`src/rtl/spi_reg_engine_if.sv`:
```
// Runtime request/response bus of spi_reg_engine.
//   req_valid/req_ready : per-channel handshake (NUM_CH bits)
//   req_rnw             : per-channel 1 = read, 0 = write
//   req_addr/req_data   : packed per-channel fields, channel 0 in the LSBs
//   rsp_valid           : one-cycle completion pulse
//   rsp_ch/rsp_data     : completing channel and captured read data
// master = request source, slave = engine.
interface spi_reg_engine_if #(
  parameter int unsigned ADDR_W = 7,
  parameter int unsigned DATA_W = 8,
  parameter int unsigned NUM_CH = 2
);
  logic [NUM_CH-1:0]        req_valid;
  logic [NUM_CH-1:0]        req_ready;
  logic [NUM_CH-1:0]        req_rnw;
  logic [NUM_CH*ADDR_W-1:0] req_addr;
  logic [NUM_CH*DATA_W-1:0] req_data;
  logic                     rsp_valid;
  logic [2:0]               rsp_ch;
  logic [DATA_W-1:0]        rsp_data;

  modport master (
    output req_valid, req_rnw, req_addr, req_data,
    input  req_ready, rsp_valid, rsp_ch, rsp_data
  );

  modport slave (
    input  req_valid, req_rnw, req_addr, req_data,
    output req_ready, rsp_valid, rsp_ch, rsp_data
  );
endinterface

```
`src/rtl/spi_reg_engine.sv`:
```
// SPI register engine: replays an init table of write frames, then serves
// round-robin read/write requests from NUM_CH channels as SPI frames.
//   clk, reset      : clock, asynchronous active-high reset
//   o_sclk/o_sdio   : SPI clock and MOSI; o_sen_n active-low select
//   i_sdo           : SPI MISO
//   o_init_idx      : init-table index being fetched
//   i_init_entry    : {write_enable, addr, data} for o_init_idx
//   i_reinit        : pulse requesting an init-table replay
//   o_init_done     : init pass complete
//   bus             : request/response interface (slave side)
module spi_reg_engine #(
  parameter int unsigned ADDR_W   = 7,
  parameter int unsigned DATA_W   = 8,
  parameter int unsigned NUM_INIT = 20,
  parameter int unsigned NUM_CH   = 2,
  parameter int unsigned CLK_DIV  = 1,
  parameter int unsigned GAP      = 1
) (
  input  logic                       clk,
  input  logic                       reset,
  output logic                       o_sclk,
  output logic                       o_sdio,
  output logic                       o_sen_n,
  input  logic                       i_sdo,
  output logic [7:0]                 o_init_idx,
  input  logic [ADDR_W+DATA_W:0]     i_init_entry,
  input  logic                       i_reinit,
  output logic                       o_init_done,
  spi_reg_engine_if.slave            bus
);
  localparam int unsigned FW    = 1 + ADDR_W + DATA_W;
  localparam int unsigned BIT_W = $clog2(FW);
  localparam int unsigned DIV_W = 8;
  localparam int unsigned GAP_W = 4;
  localparam logic [7:0]  LAST_IDX = 8'(NUM_INIT - 1);

  typedef enum logic [1:0] {S_INIT, S_ARB, S_SHIFT, S_GAP} state_t;

  state_t              r_state, w_state_nxt;
  logic [7:0]          r_init_idx, w_init_idx_nxt;
  logic                r_init_done, w_init_done_nxt;
  logic                r_reinit_pend, w_reinit_pend_nxt;
  logic [2:0]          r_rr_ptr, w_rr_ptr_nxt;
  logic [2:0]          r_grant, w_grant_nxt;
  logic                r_frame_init, w_frame_init_nxt;
  logic                r_init_last, w_init_last_nxt;
  logic                r_rnw, w_rnw_nxt;
  logic [FW-1:0]       r_shift, w_shift_nxt;
  logic [BIT_W-1:0]    r_bit_cnt, w_bit_cnt_nxt;
  logic [DIV_W-1:0]    r_div_cnt, w_div_cnt_nxt;
  logic [GAP_W-1:0]    r_gap_cnt, w_gap_cnt_nxt;
  logic                r_sclk, w_sclk_nxt;
  logic                r_sen_n, w_sen_n_nxt;
  logic                r_sdio, w_sdio_nxt;
  logic [NUM_CH-1:0]   r_req_ready, w_req_ready_nxt;
  logic                r_rsp_valid, w_rsp_valid_nxt;
  logic [2:0]          r_rsp_ch, w_rsp_ch_nxt;
  logic [DATA_W-1:0]   r_rsp_data, w_rsp_data_nxt;

  logic [7:0]          w_valid8, w_rnw8;
  logic [ADDR_W-1:0]   w_addr_a [8];
  logic [DATA_W-1:0]   w_data_a [8];
  logic [DATA_W-1:0]   w_sel_data;
  logic [FW-1:0]       w_frame_rt;
  logic [FW-1:0]       w_shifted;
  logic                w_any;
  logic [2:0]          w_pick, w_cand;

  // Channel field muxing and round-robin pick starting at r_rr_ptr
  always_comb begin
    w_valid8 = 8'(bus.req_valid);
    w_rnw8   = 8'(bus.req_rnw);
    for (int c = 0; c < 8; c++) begin
      w_addr_a[c] = '0;
      w_data_a[c] = '0;
    end
    for (int c = 0; c < int'(NUM_CH); c++) begin
      w_addr_a[c] = bus.req_addr[c*ADDR_W +: ADDR_W];
      w_data_a[c] = bus.req_data[c*DATA_W +: DATA_W];
    end
    w_sel_data = w_rnw8[r_grant] ? {DATA_W{1'b0}} : w_data_a[r_grant];
    w_frame_rt = {w_rnw8[r_grant], w_addr_a[r_grant], w_sel_data};
    w_shifted  = {r_shift[FW-2:0], i_sdo};
    w_any  = 1'b0;
    w_pick = '0;
    w_cand = '0;
    // Descending scan so the closest candidate after the pointer wins
    for (int i = int'(NUM_CH) - 1; i >= 0; i--) begin
      w_cand = 3'((int'(r_rr_ptr) + i) % int'(NUM_CH));
      if (w_valid8[w_cand]) begin
        w_any  = 1'b1;
        w_pick = w_cand;
      end
    end
  end

  // Next-state and output logic
  always_comb begin
    w_state_nxt       = r_state;
    w_init_idx_nxt    = r_init_idx;
    w_init_done_nxt   = r_init_done;
    w_reinit_pend_nxt = r_reinit_pend | i_reinit;
    w_rr_ptr_nxt      = r_rr_ptr;
    w_grant_nxt       = r_grant;
    w_frame_init_nxt  = r_frame_init;
    w_init_last_nxt   = r_init_last;
    w_rnw_nxt         = r_rnw;
    w_shift_nxt       = r_shift;
    w_bit_cnt_nxt     = r_bit_cnt;
    w_div_cnt_nxt     = r_div_cnt;
    w_gap_cnt_nxt     = r_gap_cnt;
    w_sclk_nxt        = r_sclk;
    w_sen_n_nxt       = r_sen_n;
    w_req_ready_nxt   = '0;
    w_rsp_valid_nxt   = 1'b0;
    w_rsp_ch_nxt      = r_rsp_ch;
    w_rsp_data_nxt    = r_rsp_data;

    case (r_state)
      S_INIT: begin
        if (i_init_entry[FW-1]) begin
          w_shift_nxt      = {1'b0, i_init_entry[FW-2:0]};
          w_rnw_nxt        = 1'b0;
          w_frame_init_nxt = 1'b1;
          w_init_last_nxt  = (r_init_idx == LAST_IDX);
          w_state_nxt      = S_SHIFT;
          w_sen_n_nxt      = 1'b0;
          w_sclk_nxt       = 1'b0;
          w_div_cnt_nxt    = '0;
          w_bit_cnt_nxt    = BIT_W'(FW - 1);
          if (r_init_idx != LAST_IDX) w_init_idx_nxt = r_init_idx + 8'd1;
        end else if (r_init_idx == LAST_IDX) begin
          w_init_done_nxt = 1'b1;
          w_state_nxt     = S_ARB;
        end else begin
          w_init_idx_nxt = r_init_idx + 8'd1;
        end
      end

      S_ARB: begin
        if (|r_req_ready) begin
          // Ready cycle: the master still holds its fields, latch them
          w_rnw_nxt        = w_rnw8[r_grant];
          w_shift_nxt      = w_frame_rt;
          w_frame_init_nxt = 1'b0;
          w_rr_ptr_nxt     = (r_grant == 3'(NUM_CH - 1)) ? 3'd0 : r_grant + 3'd1;
          w_state_nxt      = S_SHIFT;
          w_sen_n_nxt      = 1'b0;
          w_sclk_nxt       = 1'b0;
          w_div_cnt_nxt    = '0;
          w_bit_cnt_nxt    = BIT_W'(FW - 1);
        end else if (r_reinit_pend) begin
          w_reinit_pend_nxt = i_reinit;
          w_init_done_nxt   = 1'b0;
          w_init_idx_nxt    = '0;
          w_state_nxt       = S_INIT;
        end else if (w_any) begin
          w_grant_nxt     = w_pick;
          w_req_ready_nxt = NUM_CH'(1) << w_pick;
        end
      end

      S_SHIFT: begin
        if (r_div_cnt == DIV_W'(CLK_DIV - 1)) begin
          w_div_cnt_nxt = '0;
          if (!r_sclk) begin
            w_sclk_nxt = 1'b1;
          end else begin
            w_sclk_nxt  = 1'b0;
            w_shift_nxt = w_shifted;
            if (r_bit_cnt == '0) begin
              w_sen_n_nxt   = 1'b1;
              w_state_nxt   = S_GAP;
              w_gap_cnt_nxt = '0;
              if (!r_frame_init) begin
                w_rsp_valid_nxt = 1'b1;
                w_rsp_ch_nxt    = r_grant;
                w_rsp_data_nxt  = r_rnw ? w_shifted[DATA_W-1:0] : '0;
              end
            end else begin
              w_bit_cnt_nxt = r_bit_cnt - BIT_W'(1);
            end
          end
        end else begin
          w_div_cnt_nxt = r_div_cnt + 8'd1;
        end
      end

      S_GAP: begin
        if (r_gap_cnt == GAP_W'(GAP - 1)) begin
          if (r_frame_init && !r_init_last) begin
            w_state_nxt = S_INIT;
          end else begin
            if (r_frame_init) w_init_done_nxt = 1'b1;
            w_state_nxt = S_ARB;
          end
        end else begin
          w_gap_cnt_nxt = r_gap_cnt + 4'd1;
        end
      end

      default: w_state_nxt = S_INIT;
    endcase

    w_sdio_nxt = (w_state_nxt == S_SHIFT) ? w_shift_nxt[FW-1] : 1'b0;
  end

  // State and datapath registers
  always_ff @(posedge clk or posedge reset) begin
    if (reset) begin
      r_state       <= S_INIT;
      r_init_idx    <= '0;
      r_init_done   <= 1'b0;
      r_reinit_pend <= 1'b0;
      r_rr_ptr      <= '0;
      r_grant       <= '0;
      r_frame_init  <= 1'b0;
      r_init_last   <= 1'b0;
      r_rnw         <= 1'b0;
      r_shift       <= '0;
      r_bit_cnt     <= '0;
      r_div_cnt     <= '0;
      r_gap_cnt     <= '0;
      r_sclk        <= 1'b0;
      r_sen_n       <= 1'b1;
      r_sdio        <= 1'b0;
      r_req_ready   <= '0;
      r_rsp_valid   <= 1'b0;
      r_rsp_ch      <= '0;
      r_rsp_data    <= '0;
    end else begin
      r_state       <= w_state_nxt;
      r_init_idx    <= w_init_idx_nxt;
      r_init_done   <= w_init_done_nxt;
      r_reinit_pend <= w_reinit_pend_nxt;
      r_rr_ptr      <= w_rr_ptr_nxt;
      r_grant       <= w_grant_nxt;
      r_frame_init  <= w_frame_init_nxt;
      r_init_last   <= w_init_last_nxt;
      r_rnw         <= w_rnw_nxt;
      r_shift       <= w_shift_nxt;
      r_bit_cnt     <= w_bit_cnt_nxt;
      r_div_cnt     <= w_div_cnt_nxt;
      r_gap_cnt     <= w_gap_cnt_nxt;
      r_sclk        <= w_sclk_nxt;
      r_sen_n       <= w_sen_n_nxt;
      r_sdio        <= w_sdio_nxt;
      r_req_ready   <= w_req_ready_nxt;
      r_rsp_valid   <= w_rsp_valid_nxt;
      r_rsp_ch      <= w_rsp_ch_nxt;
      r_rsp_data    <= w_rsp_data_nxt;
    end
  end

  assign o_sclk        = r_sclk;
  assign o_sdio        = r_sdio;
  assign o_sen_n       = r_sen_n;
  assign o_init_idx    = r_init_idx;
  assign o_init_done   = r_init_done;
  assign bus.req_ready = r_req_ready;
  assign bus.rsp_valid = r_rsp_valid;
  assign bus.rsp_ch    = r_rsp_ch;
  assign bus.rsp_data  = r_rsp_data;
endmodule
```
`src/flat_wrapper.sv`:
```
// flat-port wrapper written by rule: the top's interface ports become plain ports
module spi_reg_engine_flat 
#(
  parameter int unsigned ADDR_W   = 7,
  parameter int unsigned DATA_W   = 8,
  parameter int unsigned NUM_INIT = 20,
  parameter int unsigned NUM_CH   = 2,
  parameter int unsigned CLK_DIV  = 1,
  parameter int unsigned GAP      = 1
)
  (clk, reset, o_sclk, o_sdio, o_sen_n, i_sdo, o_init_idx, i_init_entry, i_reinit, o_init_done, bus_req_valid, bus_req_rnw, bus_req_addr, bus_req_data, bus_req_ready, bus_rsp_valid, bus_rsp_ch, bus_rsp_data);
  spi_reg_engine_if #(.ADDR_W(ADDR_W), .DATA_W(DATA_W), .NUM_CH(NUM_CH)) bus_i ();
  input  logic clk;
  input  logic reset;
  output logic o_sclk;
  output logic o_sdio;
  output logic o_sen_n;
  input  logic i_sdo;
  output logic [7:0] o_init_idx;
  input  logic [ADDR_W+DATA_W:0] i_init_entry;
  input  logic i_reinit;
  output logic o_init_done;
  input wire logic [$bits(bus_i.req_valid)-1:0] bus_req_valid;
  input wire logic [$bits(bus_i.req_rnw)-1:0] bus_req_rnw;
  input wire logic [$bits(bus_i.req_addr)-1:0] bus_req_addr;
  input wire logic [$bits(bus_i.req_data)-1:0] bus_req_data;
  output wire logic [$bits(bus_i.req_ready)-1:0] bus_req_ready;
  output wire logic [$bits(bus_i.rsp_valid)-1:0] bus_rsp_valid;
  output wire logic [$bits(bus_i.rsp_ch)-1:0] bus_rsp_ch;
  output wire logic [$bits(bus_i.rsp_data)-1:0] bus_rsp_data;
  assign bus_i.req_valid = bus_req_valid;
  assign bus_i.req_rnw = bus_req_rnw;
  assign bus_i.req_addr = bus_req_addr;
  assign bus_i.req_data = bus_req_data;
  assign bus_req_ready = bus_i.req_ready;
  assign bus_rsp_valid = bus_i.rsp_valid;
  assign bus_rsp_ch = bus_i.rsp_ch;
  assign bus_rsp_data = bus_i.rsp_data;
  spi_reg_engine #(.ADDR_W(ADDR_W), .DATA_W(DATA_W), .NUM_INIT(NUM_INIT), .NUM_CH(NUM_CH), .CLK_DIV(CLK_DIV), .GAP(GAP)) u_core (.clk(clk), .reset(reset), .o_sclk(o_sclk), .o_sdio(o_sdio), .o_sen_n(o_sen_n), .i_sdo(i_sdo), .o_init_idx(o_init_idx), .i_init_entry(i_init_entry), .i_reinit(i_reinit), .o_init_done(o_init_done), .bus(bus_i));
endmodule
```
`config.mk`:
```
export PLATFORM = asap7
export DESIGN_NAME = spi_reg_engine_flat
export DESIGN_NICKNAME = d
export VERILOG_FILES = /design/src/rtl/spi_reg_engine_if.sv /design/src/rtl/spi_reg_engine.sv /design/src/flat_wrapper.sv
export SDC_FILE = /design/constraint.sdc
export NUM_CORES = 1
export LEC_CHECK = 0
export BUFFER_PORTS_ARGS = -buffer_cell BUFx2_ASAP7_75t_R
export CORE_AREA = 2 2 12.2 12.4
export CORNER = BC
export DETAILED_ROUTE_END_ITERATION = 8
export DIE_AREA = 0 0 14.2 14.4
export GPL_ROUTABILITY_DRIVEN = 0
export GPL_TIMING_DRIVEN = 1
export PLACE_DENSITY = 0.78
export SLEW_MARGIN = 10
export SYNTH_ARGS = -nofsm -noshare
export SYNTH_HDL_FRONTEND = slang
export SYNTH_SLANG_ARGS = --single-unit
```
`constraint.sdc`:
```
# times in ps, capacitances in fF
create_clock -name clk -period 230 [get_ports clk]
set_clock_uncertainty 10 [all_clocks]
set_input_delay 46 -clock clk [delete_from_list [all_inputs] [get_ports clk]]
set_output_delay 46 -clock clk [all_outputs]
set_load 0.5 [all_outputs]
```
* Yosys cells after proc, flatten, opt, wreduce, memory -nomap -nowiden
Cells that the tools add are included.
** Storage, ports and cells
- Bits in registers :: 68
- Latch bits :: 0
- Memory bits (writable) :: 0
- ROM bits :: 0
- Input port bits :: 54
- Output and inout port bits :: 26
- Word-level logic and storage cells :: 174
- Memories kept :: 0
** Cells by class
- $add $sub $neg :: 6
- Multipliers :: 0
- Div/mod/pow operators :: 0
- Magnitude comparators :: 4
- Equality and inequality tests :: 23
- Shift operators :: 1
- Multiplexer cells :: 89
- Bitwise gates (word level) :: 6
- Reductions and logical operators :: 24
** Operator list (number)
- 8-bit 2-to-1 mux :: 12
- 16-bit 2-to-1 mux :: 4
- 16-bit case mux with 3 select lines :: 1
- 4-bit 2-to-1 mux :: 9
- 1-bit 2-to-1 mux :: 33
- 8-bit binary-select mux with 3-bit select :: 1
- 2-bit 2-to-1 mux :: 12
- 8-bit case mux with 3 select lines :: 1
- 7-bit binary-select mux with 3-bit select :: 1
- 5-bit AND reduction :: 4
- 8-bit by 1-bit adder with 8-bit output, second input constant :: 2
- 2-bit by 1-bit != test with 1-bit output, second input constant :: 8
- 8-bit case mux with 2 select lines :: 1
- 7-bit 2-to-1 mux :: 2
- 2-bit != test, second input constant :: 6
- 4-bit case mux with 3 select lines :: 1
- 6-bit AND reduction :: 2
- 1-bit case mux with 3 select lines :: 3
- 8-bit by 5-bit == test with 1-bit output, second input constant :: 1
- 4-bit logical NOT :: 2
- 8-bit logical NOT :: 1
- 3-bit by 4-bit < comparator with 1-bit output, second input constant :: 2
- 8-bit by 5-bit != test with 1-bit output, second input constant :: 1
- 2-bit case mux with 4 select lines :: 1
- 30 further kinds :: 42

* Logic depth before layout (Yosys ltp)
Gate-level depths: netlist of the first run.
- Word-level depth :: 11
- Gate-level depth with buffers :: 7
- Gate-level depth less buffers :: 6

* Worst setup path before layout of the first run
OpenSTA, ideal clock, no wires.
- Path type :: reg-to-reg
- Start :: reg u_core.r_div_cnt[0]
- End :: reg u_core.r_rsp_data[1], in the netlist u_core.bus.rsp_data[1]
- Library setup time :: 15.3 ps
- Arrival :: 175.5 ps
- Path slack :: 29.2 ps
- Stages on the path, launching flop included :: 8
- Path buffers :: 2
- Period minus slack after synthesis :: 200.8 ps
- Path through :: DFFASRHQNx1 > BUFx6f > AND4x2 > NAND3x2 > OR3x2 > BUFx6f > OR3x1 > OAI21x1
** On the way
- Word-level cells in the longest chain between the ends :: 2
** Ends and longest elaborated chain
- start, declared :: RTL line spi_reg_engine.sv:50 : logic [DIV_W-1:0] r_div_cnt, w_div_cnt_nxt;
- start signal, assigned :: RTL line spi_reg_engine.sv:243 : r_div_cnt <= w_div_cnt_nxt;
- 8-bit logical NOT :: RTL line spi_reg_engine.sv:164 : if (r_div_cnt == DIV_W'(CLK_DIV - 1)) begin
- 5-bit AND reduction (no line)
- end signal, assigned :: RTL line spi_reg_engine.sv:251 : r_rsp_data <= w_rsp_data_nxt;
- end, declared :: RTL line spi_reg_engine.sv:58 : logic [DATA_W-1:0] r_rsp_data, w_rsp_data_nxt;
Every way passes these cells.
A chain may end at the register's enable or synchronous reset.

* Worst setup path in the final report of the first run
- Start :: reg u_core.r_state[1]
- End :: reg u_core.r_shift[2]
** On the way
- Word-level cells in the longest chain between the ends :: 3
- Elaborated cells between the ends (all ways) :: 10
- Classes of those cells :: eq/ne (6); mux (1); reduce/logical (3)
** Ends and longest elaborated chain
- start, declared :: RTL line spi_reg_engine.sv:39 : state_t r_state, w_state_nxt;
- start signal, assigned :: RTL line spi_reg_engine.sv:232 : r_state <= w_state_nxt;
- 2-bit == test, or another cell as far along :: RTL line spi_reg_engine.sv:119 : case (r_state)
- 2-bit by 1-bit != test with 1-bit output (no line), or another cell as far along
- 5-bit AND reduction (no line)
- end signal, assigned :: RTL line spi_reg_engine.sv:241 : r_shift <= w_shift_nxt;
- end, declared :: RTL line spi_reg_engine.sv:48 : logic [FW-1:0] r_shift, w_shift_nxt;
Parallel ways exist; a longest one is shown, timed or not.

==> reports/metrics.csv, run 1 <==
stage;metric;value;unit
finish;Final Core Density;66.7;%
logic_synthesis;syn_area_per_cell;0.134;um2
logic_synthesis;register bit total from synthesis;64;
sta;Worst Slack Setup Final;3.98;ps
clocking;H-tree depth;3;
detailed_routing;initial DRC count;154;
setup_path;CP Max Fanout;16;
die;Initial Util;54.6;%
logic_synthesis;asr flop ratio synth;100;%
setup_path;Setup CP Type;flop to flop;
sta;min cycle time layout;226;ps
logic_synthesis;Post-Syn Instances;412;
detailed_routing;DRT antenna net count;0;
setup_path;Reg-to-Reg End;u_core.r_shift[2];
clocking;post-cts repair resize count;0;
logic_synthesis;synth cell count leaders;AO21x1, DFFASRHQNx1, INVx1;
die;Die H;14.4;um
finish;ANT cells;0;
sta;Least-Margin Pin Slew;62.8;ps
flow_run;max-cap violations;0;
logic_synthesis;distinct cell type count after synthesis;38;
sta;final hold vios;0;
die;Placeable Area;101;um2
setup_path;critical path required time;254;ps
logic_synthesis;Synth Flop Type;DFFASRHQNx1;
placement;port buffer count;77;
logic_synthesis;synthesized area;55.1;um2
placement;Placement Setup Slack;12.7;ps
run_status;status;finished clean;
detailed_routing;via count;4419;
setup_path;flop2flop setup slack;4;ps
clocking;Clock Tree Buf Depth;2;
sta;RSZ-0062 raised after global routing;false;
placement;DP HPWL;971;um
die;cell row count;37;
die;Top Ports;80;
detailed_routing;Avg WL per Cell;1.97;um
power;maximum VDD drop;8670;uV
worst_hold_path;worst hold path type;input port to flop;
clocking;CTS tree;done;
logic_synthesis;top cell type's share of synthesized area;44.0;%
logic_synthesis;largest area contributor in the netlist;DFFASRHQNx1;
power;PD cells;28300;nW/um2
clocking;Clk Latency, worst-skew pair;46;ps
logic_synthesis;Yosys warnings;1;
sta;Setup TNS;0;ps
setup_path;cells on worst reg2reg path;6;
setup_path;crit path capture;u_core.r_shift[2];
sta;Final period util;98.3;%
clocking;Num CTS Buffers;9;
setup_path;CP startpoint kind;flop;
finish;Finished Layout Cells;641;
finish;Final #Nets;616;
detailed_routing;Via density;6.89;
setup_path;Critical R2R Launch;u_core.r_state[1];
sta;fin. max-slew vios;0;
detailed_routing;drt pass-1 iters;4;
grt;largest net degree at the start of global routing;40;
clocking;CTS root buffer;BUFx2;
logic_synthesis;largest cells by area after synthesis;DFFASRHQNx1, AO21x1, INVx1;
logic_synthesis;sequential element share of the synthesized area;44.0;%
detailed_routing;DRC viols;0;
grt;first-pass GRT wire length;1980;um
clocking;clock sinks;64;
setup_path;worst endpoint data arrival time;250;ps
die;Die Wd;14.2;um
power;Leak;34.9;nW
grt;number of global-route vias before repair;3951;
detailed_routing;final WL;1260;um
logic_synthesis;most common cell in the netlist;AO21x1;
finish;share of layout cells above drive strength 1;33.5;%
setup_path;Worst setup EP type;flop;
sta;Fmax;4420;MHz
die;die area;204;um2
grt;Total GRT Usage;7.39;%
placement;placed instance count;622;
grt;total grt overflow;0;
clocking;clock-pin slew on the worst setup and hold paths;23;ps
sta;final setup vio count;0;
finish;area grow syn2layout;22.0;%
sta;slew margin rel.;80.4;%
setup_path;CP startpoint;u_core.r_state[1];
==> timing repair <==
action / CTS / global route
setup buffers: 0 / 0
hold endpoints to repair: 12 / 0
hold buffers: 3 / 0
==> cells by family after synthesis <==
kind of cell	Yosys count	share of synthesized area (%)
AOI/OAI and AO/OA	141	25.7
DFF	64	44.0
xor gates and xnor gates	4	1.19
buffers and inverters	88	9.15
and+or+nand+nor	113	19.7
other	2	0.159
==> layout by cell type (no fill, tap or decap), types with 3 or more instances in the layout <==
master and n:
BUFx2 91, AO21x1 70, DFFASRHQNx1 64, TIEHIx1 64, INVx1 59, AND2x2 25
OA21x2 24, OR3x1 20, BUFx3 18, OAI21x1 16, AND3x1 16, AO32x1 16
NAND2x1 15, AND4x1 8, NOR2x1 7, OA211x2 5, AOI21x1 5, AND5x1 4
NAND2x2 3, INVx2 3, OR5x1 3, XNOR2x2 3, OR2x2 3
==> power breakdown <==
part / switching, mW / internal [mW]
logic: 0.516 / 0.501
registers: 0.0729 / 0.502
clock network: 0.148 / 0.162
total: 0.737 / 1.17
==> layer usage <==
metal | wire (um) | part of all wire [%] | up-vias | global-route usage (%)
M7 | 0 | 0 | - | 0
M6 | 0 | 0 | 0 | 0
M5 | 54 | 4.3 | 0 | 2.67
M4 | 152 | 12 | 54 | 2.33
M3 | 593 | 47 | 339 | 14.1
M2 | 463 | 37 | 2376 | 17.2
M1 | - | - | 1650 | -
==> flip-flops by register name, summed over array words and instances, names as in the netlist, 2 cells and up <==
signal                count
u_core.r_state            2
u_core.r_shift           16
u_core.r_div_cnt          8
u_core.o_init_idx         8
u_core.bus.req_ready      2
u_core.bus.rsp_data       8
u_core.r_bit_cnt          4
u_core.r_gap_cnt          4
==> critical path, stage by stage, from the launching register on <==
cell and delay, ps:
DFFASRHQNx1 46, INVx1 23, OR3x1 43, NAND2x2 26, BUFx3 28, AO21x1 17, OA21x2 16
==> worst min-delay path by stage <==
stage                                 from                       to  slack (ps)  cells after the start
floorplan           u_core.bus.rsp_data[1]   u_core.bus.rsp_data[1]          27                      1
global placement    u_core.bus.rsp_data[3]   u_core.bus.rsp_data[3]          28                      1
detailed placement  u_core.bus.rsp_data[5]   u_core.bus.rsp_data[5]          28                      1
CTS                       bus_req_valid[0]  u_core.bus.req_ready[1]           4                      3
global route              bus_req_valid[0]  u_core.bus.req_ready[1]           2                      3
finish                    bus_req_valid[0]  u_core.bus.req_ready[1]           5                      3
==> per-stage QoR <==
step	hold slack (ps)	total power [mW]	area [um2]
floorplan	26.9	1.46	57.9
global placement	27.8	1.58	65.3
detailed placement	28.2	1.59	65.3
CTS	4.42	1.90	67.3
global route	2.29	1.97	67.3
finish	5.34	1.90	67.3
==> cell type report <==
type | instances | area [um2]
Clock buffer | 15 | 1.62
Inverter | 63 | 2.84
Fill cell | 580 | 33.6
Sequential cell | 64 | 24.3
Timing Repair Buffer | 100 | 7.70
Tie cell | 66 | 2.89
Clock inverter | 1 | 0.0729
Multi-Input combinational cell | 258 | 25.7
Tap cell | 74 | 2.16
(Power assumes the default switching activity.)
==> inputs of run 2 (changes only) <==
- BUFFER_PORTS_ARGS: -buffer_cell BUFx2_ASAP7_75t_R -> -buffer_cell BUFx4_ASAP7_75t_R
==> run 2 against run 1 <==
  * Count of clock-buffer cells in the layout up 1
  * Wire length increased by 2.1%
  * Setup slack improved by 3.6 ps
  * Sequential share of layout area is 1.4 points lower
  * Register-to-register slack improved by 4 ps
  * Global-route usage is 0.25 points higher
  * Core utilization rose by 2.8 points
  * Die area is the same
  * Clock power increased by 12%
  * Non-clock buffer count up 3
  * Largest cell class unchanged
  * Highest routed layer unchanged
==> reports/metrics.csv, run 2 (same netlist as run 1, synthesis figures left out) <==
stage;metric;value;unit
sta;min cycle time layout;222;ps
detailed_routing;via count;4445;
grt;GR peak layer;M2;
grt;GR Layer Usage M4;2.64;%
finish;ANT cells;0;
setup_path;flop2flop setup slack;8;ps
flow_run;max-cap violations;0;
die;Die H;14.4;um
grt;Total GRT Usage;7.65;%
grt;number of global-route vias before repair;4153;
sta;Least-Margin Pin Slew;96.5;ps
placement;port buffer count;77;
run_status;status;finished clean;
setup_path;critical path required time;254;ps
finish;area grow syn2layout;27.1;%
placement;placed cell area;68.0;um2
grt;M3 GRT Util;15.4;%
setup_path;critical path, cell by cell;INVx1, BUFx3, OR5x1, AO21x1, XNOR2x2, AND2x2;
finish;share of layout cells above drive strength 1;33.9;%
finish;Final #Nets;619;
clocking;clock sinks;64;
grt;M2 Resource Use GR;17.4;%
sta;slew margin rel.;69.8;%
die;Placeable Area;101;um2
detailed_routing;initial DRC count;158;
power;maximum VDD drop;8980;uV
sta;Worst Slack Setup Final;7.60;ps
grt;largest net degree at the start of global routing;26;
sta;final hold vios;0;
detailed_routing;DRT antenna net count;0;
setup_path;CP max-delay cell;DFFASRHQNx1;
clocking;post-cts repair resize count;0;
die;Top Ports;80;
setup_path;Worst setup EP type;flop;
detailed_routing;drt pass-1 iters;4;
detailed_routing;Avg WL per Cell;2.00;um
placement;Placement Setup Slack;9.78;ps
detailed_routing;routed wl M3;625;um
sta;Fmax;4500;MHz
die;Initial Util;54.6;%
detailed_routing;Via density;6.90;
sta;final setup vio count;0;
detailed_routing;routed wl M4;160;um
clocking;CTS tree;done;
sta;Final period util;96.7;%
grt;total grt overflow;0;
clocking;clock-pin slew on the worst setup and hold paths;25;ps
setup_path;Crit path max-delay family;simple AND/OR/NAND/NOR gates;
detailed_routing;DRC viols;0;
setup_path;Buffers & Inverters on Critical Path;2;
grt;first-pass GRT wire length;2060;um
finish;most common cell after layout, fill and taps aside;BUFx4;
finish;max FFs per register;16;
finish;Seq. cell area;24.3;um2
sta;Setup TNS;0;ps
setup_path;CP Max Fanout;8;
power;Leak;38.6;nW
finish;FILL cells;535;
sta;RSZ-0062 raised after global routing;false;
finish;multi-input logic area;25.7;um2
finish;post-route cell area;70.1;um2
clocking;CTS root buffer;BUFx2;
die;cell row count;37;
die;die area;204;um2
die;Die Wd;14.2;um
clocking;H-tree depth;3;
detailed_routing;M2 WL;460;um
clocking;Clock Tree Buf Depth;2;
clocking;Num CTS Buffers;9;
clocking;Clk Latency, worst-skew pair;46;ps
placement;DP HPWL;1020;um
power;PD cells;28200;nW/um2
finish;register name with the most flops;u_core.r_shift;
worst_hold_path;worst hold path type;input port to asynchronous set/reset pin;
setup_path;max incr delay on CP;46;ps
finish;most frequent cells in the layout;BUFx4, AO21x1, DFFASRHQNx1, TIEHIx1, INVx1;
setup_path;worst endpoint data arrival time;247;ps
setup_path;CP startpoint kind;flop;
setup_path;Setup CP Type;flop to flop;
sta;fin. max-slew vios;0;
detailed_routing;final WL;1290;um
==> run 2: where the power goes <==
group | internal, mW | switching, mW | leakage, nW
Combinational | 0.538 | 0.513 | 30.1
Clock | 0.199 | 0.148 | 1.54
Sequential | 0.503 | 0.0785 | 6.97
==> run 2: worst reg2reg max path, stage by stage (launching register included) <==
cell and delay [ps]:
DFFASRHQNx1 46, INVx1 23, BUFx3 23, OR5x1 44, AO21x1 30, XNOR2x2 23
AND2x2 14
==> run 2: final timing paths <==
kind | cells past startpoint | from | endpoint
setup reg to reg | 6 | u_core.r_state[1] | u_core.o_init_idx[3]
max in group asynchronous | 3 | reset | u_core.r_div_cnt[2]
min in group clk | 2 | i_reinit | u_core.r_reinit_pend
hold reg to reg | 1 | u_core.bus.rsp_data[1] | u_core.bus.rsp_data[1]
setup / recovery | 6 | u_core.r_state[1] | u_core.o_init_idx[3]
hold / removal | 2 | reset | u_core.o_init_idx[3]
==> run 2: what timing repair did <==
item,CTS,global route
hold buffers,1,0
endpoints found under the hold margin,1,0
setup buffers,0,1
endpoints found under the setup margin,0,10
==> run 2: cell type report <==
class | instances | area share, %
clock buffers | 16 | 2.73
inverters | 63 | 4.06
multi-input cells | 258 | 36.7
flip-flops and latches | 64 | 34.6
well taps | 74 | 3.08
tie cells | 66 | 4.12
repair buffers | 103 | 14.7
==> run 2: layer usage <==
metal	up-vias	part of all wire [%]
M1	1656	-
M7	-	0
M5	0	3.3
M2	2388	36
M6	0	0
M4	53	12
M3	348	49
==> run 2: stage by stage <==
stage	instances	utilization [%]	hold slack, ps	power [mW]
2_1_floorplan	476	-	26.9	1.46
3_3_place_gp	626	67.4	27.8	1.62
3_5_place_dp	626	67.4	28.0	1.63
4_1_cts	643	69.4	4.12	1.97
5_1_grt	644	69.5	1.02	2.05
6_report	644	69.5	3.78	1.98
==> inputs of run 3 (changes only) <==
- CAP_MARGIN: not set -> 20
- CTS_BUF_LIST: not set -> BUFx8_ASAP7_75t_R
==> run 3 against run 2 <==
  * Cell count decreased by 0.16%
  * Fmax hardly changed
  * Register-to-register slack hardly changed
  * Non-clock buffer count is 1 lower
  * Design area rose by 0.12%
  * Sequential cell count did not move
  * First-iteration DRC count fell by 15%
  * Die area unchanged
  * Combinational power about the same
  * Critical path depth unchanged
==> reports/metrics.csv, run 3 (same netlist as run 1, synthesis figures left out) <==
stage;metric;value;unit
detailed_routing;DRT antenna net count;0;
clocking;Post-CTS Hold Buffers;0;
finish;share of layout cells above drive strength 1;33.4;%
finish;Final #Nets;618;
finish;most frequent cells in the layout;BUFx4, AO21x1, DFFASRHQNx1, TIEHIx1, INVx1;
finish;max FFs per register;16;
sta;fin. max-slew vios;0;
detailed_routing;via count;4483;
clocking;clock-pin slew on the worst setup and hold paths;11;ps
clocking;CTS root buffer;BUFx8;
setup_path;CP Max Fanout;8;
die;die area;204;um2
clocking;Num CTS Buffers;9;
setup_path;cells on worst reg2reg path;6;
placement;DP HPWL;1020;um
setup_path;CP max-delay cell;OR5x1;
detailed_routing;final WL;1290;um
sta;final setup vio count;0;
sta;min cycle time layout;222;ps
power;switching power;0.746;mW
grt;first-pass GRT wire length;2060;um
setup_path;critical path required time;246;ps
power;clock network power share;17.9;%
finish;FILL cells;544;
detailed_routing;drt pass-1 iters;4;
power;PD cells;28400;nW/um2
clocking;Clk Latency, worst-skew pair;39;ps
power;maximum VDD drop;8570;uV
power;Sw Share;37.4;%
die;Placeable Area;101;um2
setup_path;Critical R2R Launch;u_core.r_state[1];
setup_path;flop2flop setup slack;8;ps
setup_path;Reg-to-Reg End;u_core.o_init_idx[3];
setup_path;Crit path max-delay family;simple AND/OR/NAND/NOR gates;
detailed_routing;initial DRC count;135;
sta;RSZ-0062 raised after global routing;false;
worst_hold_path;Cells on Worst Hold Path;2;
grt;largest net degree at the start of global routing;26;
detailed_routing;DRC viols;0;
run_status;status;finished clean;
sta;Final period util;96.7;%
clocking;Clock Tree Buf Depth;2;
detailed_routing;Avg WL per Cell;2.01;um
setup_path;worst endpoint data arrival time;238;ps
grt;number of global-route vias before repair;4147;
sta;final hold vios;0;
setup_path;Worst setup EP type;flop;
clocking;CTS tree;done;
sta;Least-Margin Pin Slew;92.4;ps
finish;register name with the most flops;u_core.r_shift;
die;Top Ports;80;
clocking;clock sinks;64;
die;Initial Util;54.6;%
grt;Total GRT Usage;7.68;%
clocking;H-tree depth;3;
power;Logic pwr share;52.7;%
setup_path;critical path, cell by cell;INVx1, BUFx3, OR5x1, AO21x1, XNOR2x2, AND2x2;
finish;Seq. cell area;24.3;um2
placement;port buffer count;77;
flow_run;max-cap violations;0;
die;cell row count;37;
setup_path;Buffers & Inverters on Critical Path;2;
finish;multi-input logic area;25.7;um2
finish;area grow syn2layout;27.3;%
worst_hold_path;worst hold path type;input port to flop;
finish;Final Core Density;69.5;%
sta;Fmax;4500;MHz
power;P_int;1.25;mW
die;Die H;14.4;um
power;Flop pwr share;29.4;%
setup_path;max incr delay on CP;44;ps
worst_hold_path;Hold Startpoint;bus_req_valid[0];
detailed_routing;Via density;6.97;
power;Leak;38.7;nW
finish;most common cell after layout, fill and taps aside;BUFx4;
worst_hold_path;hold endpoint;u_core.bus.req_ready[1];
grt;total grt overflow;0;
sta;Setup TNS;0;ps
setup_path;Setup CP Type;flop to flop;
die;Die Wd;14.2;um
setup_path;CP startpoint kind;flop;
sta;slew margin rel.;71.1;%
finish;ANT cells;0;
[run 3: changes by cell type in the layout (fill, tap and decap cells not counted), sizes merged]
cell  delta
INV      +6
BUF      -7
[run 3: what timing repair did]
item	CTS	global route
resized for setup	0	0
setup buffers	0	1
setup endpoints to repair	0	2
[run 3: how the worst max path moves through the flow]
stage	start	endpoint	slack, ps	cells after the start
after detailed placement	u_core.r_state[0]	u_core.r_shift[8]	10	6
after floorplan	reset	u_core.o_sen_n	5	1
final	u_core.r_state[1]	u_core.o_init_idx[3]	8	6
after global placement	u_core.r_state[0]	u_core.r_shift[12]	14	6
after CTS	u_core.r_state[0]	u_core.r_shift[8]	6	6
after global routing	u_core.r_state[1]	u_core.o_init_idx[3]	4	6
[run 3: layer usage]
| layer | vias to the layer above | track usage (%) | routed length, um |
|---|---|---|---|
| M6 | 0 | 0 | 0 |
| M5 | 0 | 2.22 | 43 |
| M3 | 351 | 15.4 | 627 |
| M7 | - | 0 | 0 |
| M2 | 2427 | 17.5 | 451 |
| M1 | 1654 | - | - |
| M4 | 51 | 2.37 | 167 |
[run 3: worst reg2reg max path: stages, from the launching register on]
cell         delay [ps]
DFFASRHQNx1          43
INVx1                23
BUFx3                23
OR5x1                44
AO21x1               29
XNOR2x2              23
AND2x2               14
[run 3: final cells by class]
class | count | share of cell area [%]
sequential | 64 | 34.6
tie | 66 | 4.11
clock buffer | 10 | 2.49
multi-input combinational | 258 | 36.7
inverter | 63 | 4.05
timing repair buffer | 102 | 14.6
tap | 74 | 3.08
clock inverter | 6 | 0.457
[run 3: power groups by stage]
stage | sequential [mW] | combinational, mW | clock (mW)
global placement | 0.590 | 1.03 | 0
floorplan | 0.581 | 0.883 | 0
detailed placement | 0.593 | 1.04 | 0
finish | 0.585 | 1.05 | 0.357
global route | 0.590 | 1.10 | 0.375
CTS | 0.586 | 1.04 | 0.360
[run 3: metrics by stage]
stage	cell area [um2]	setup slack, ps	total power, mW	std cells	hold WS [ps]
finish	70.2	7.55	1.99	643	6.74
global route	70.2	3.58	2.06	643	4.98
CTS	70.1	5.87	1.99	642	6.05
detailed placement	68.0	9.78	1.63	626	28.0
global placement	68.0	13.5	1.62	626	27.8
floorplan	57.9	4.91	1.46	476	26.9
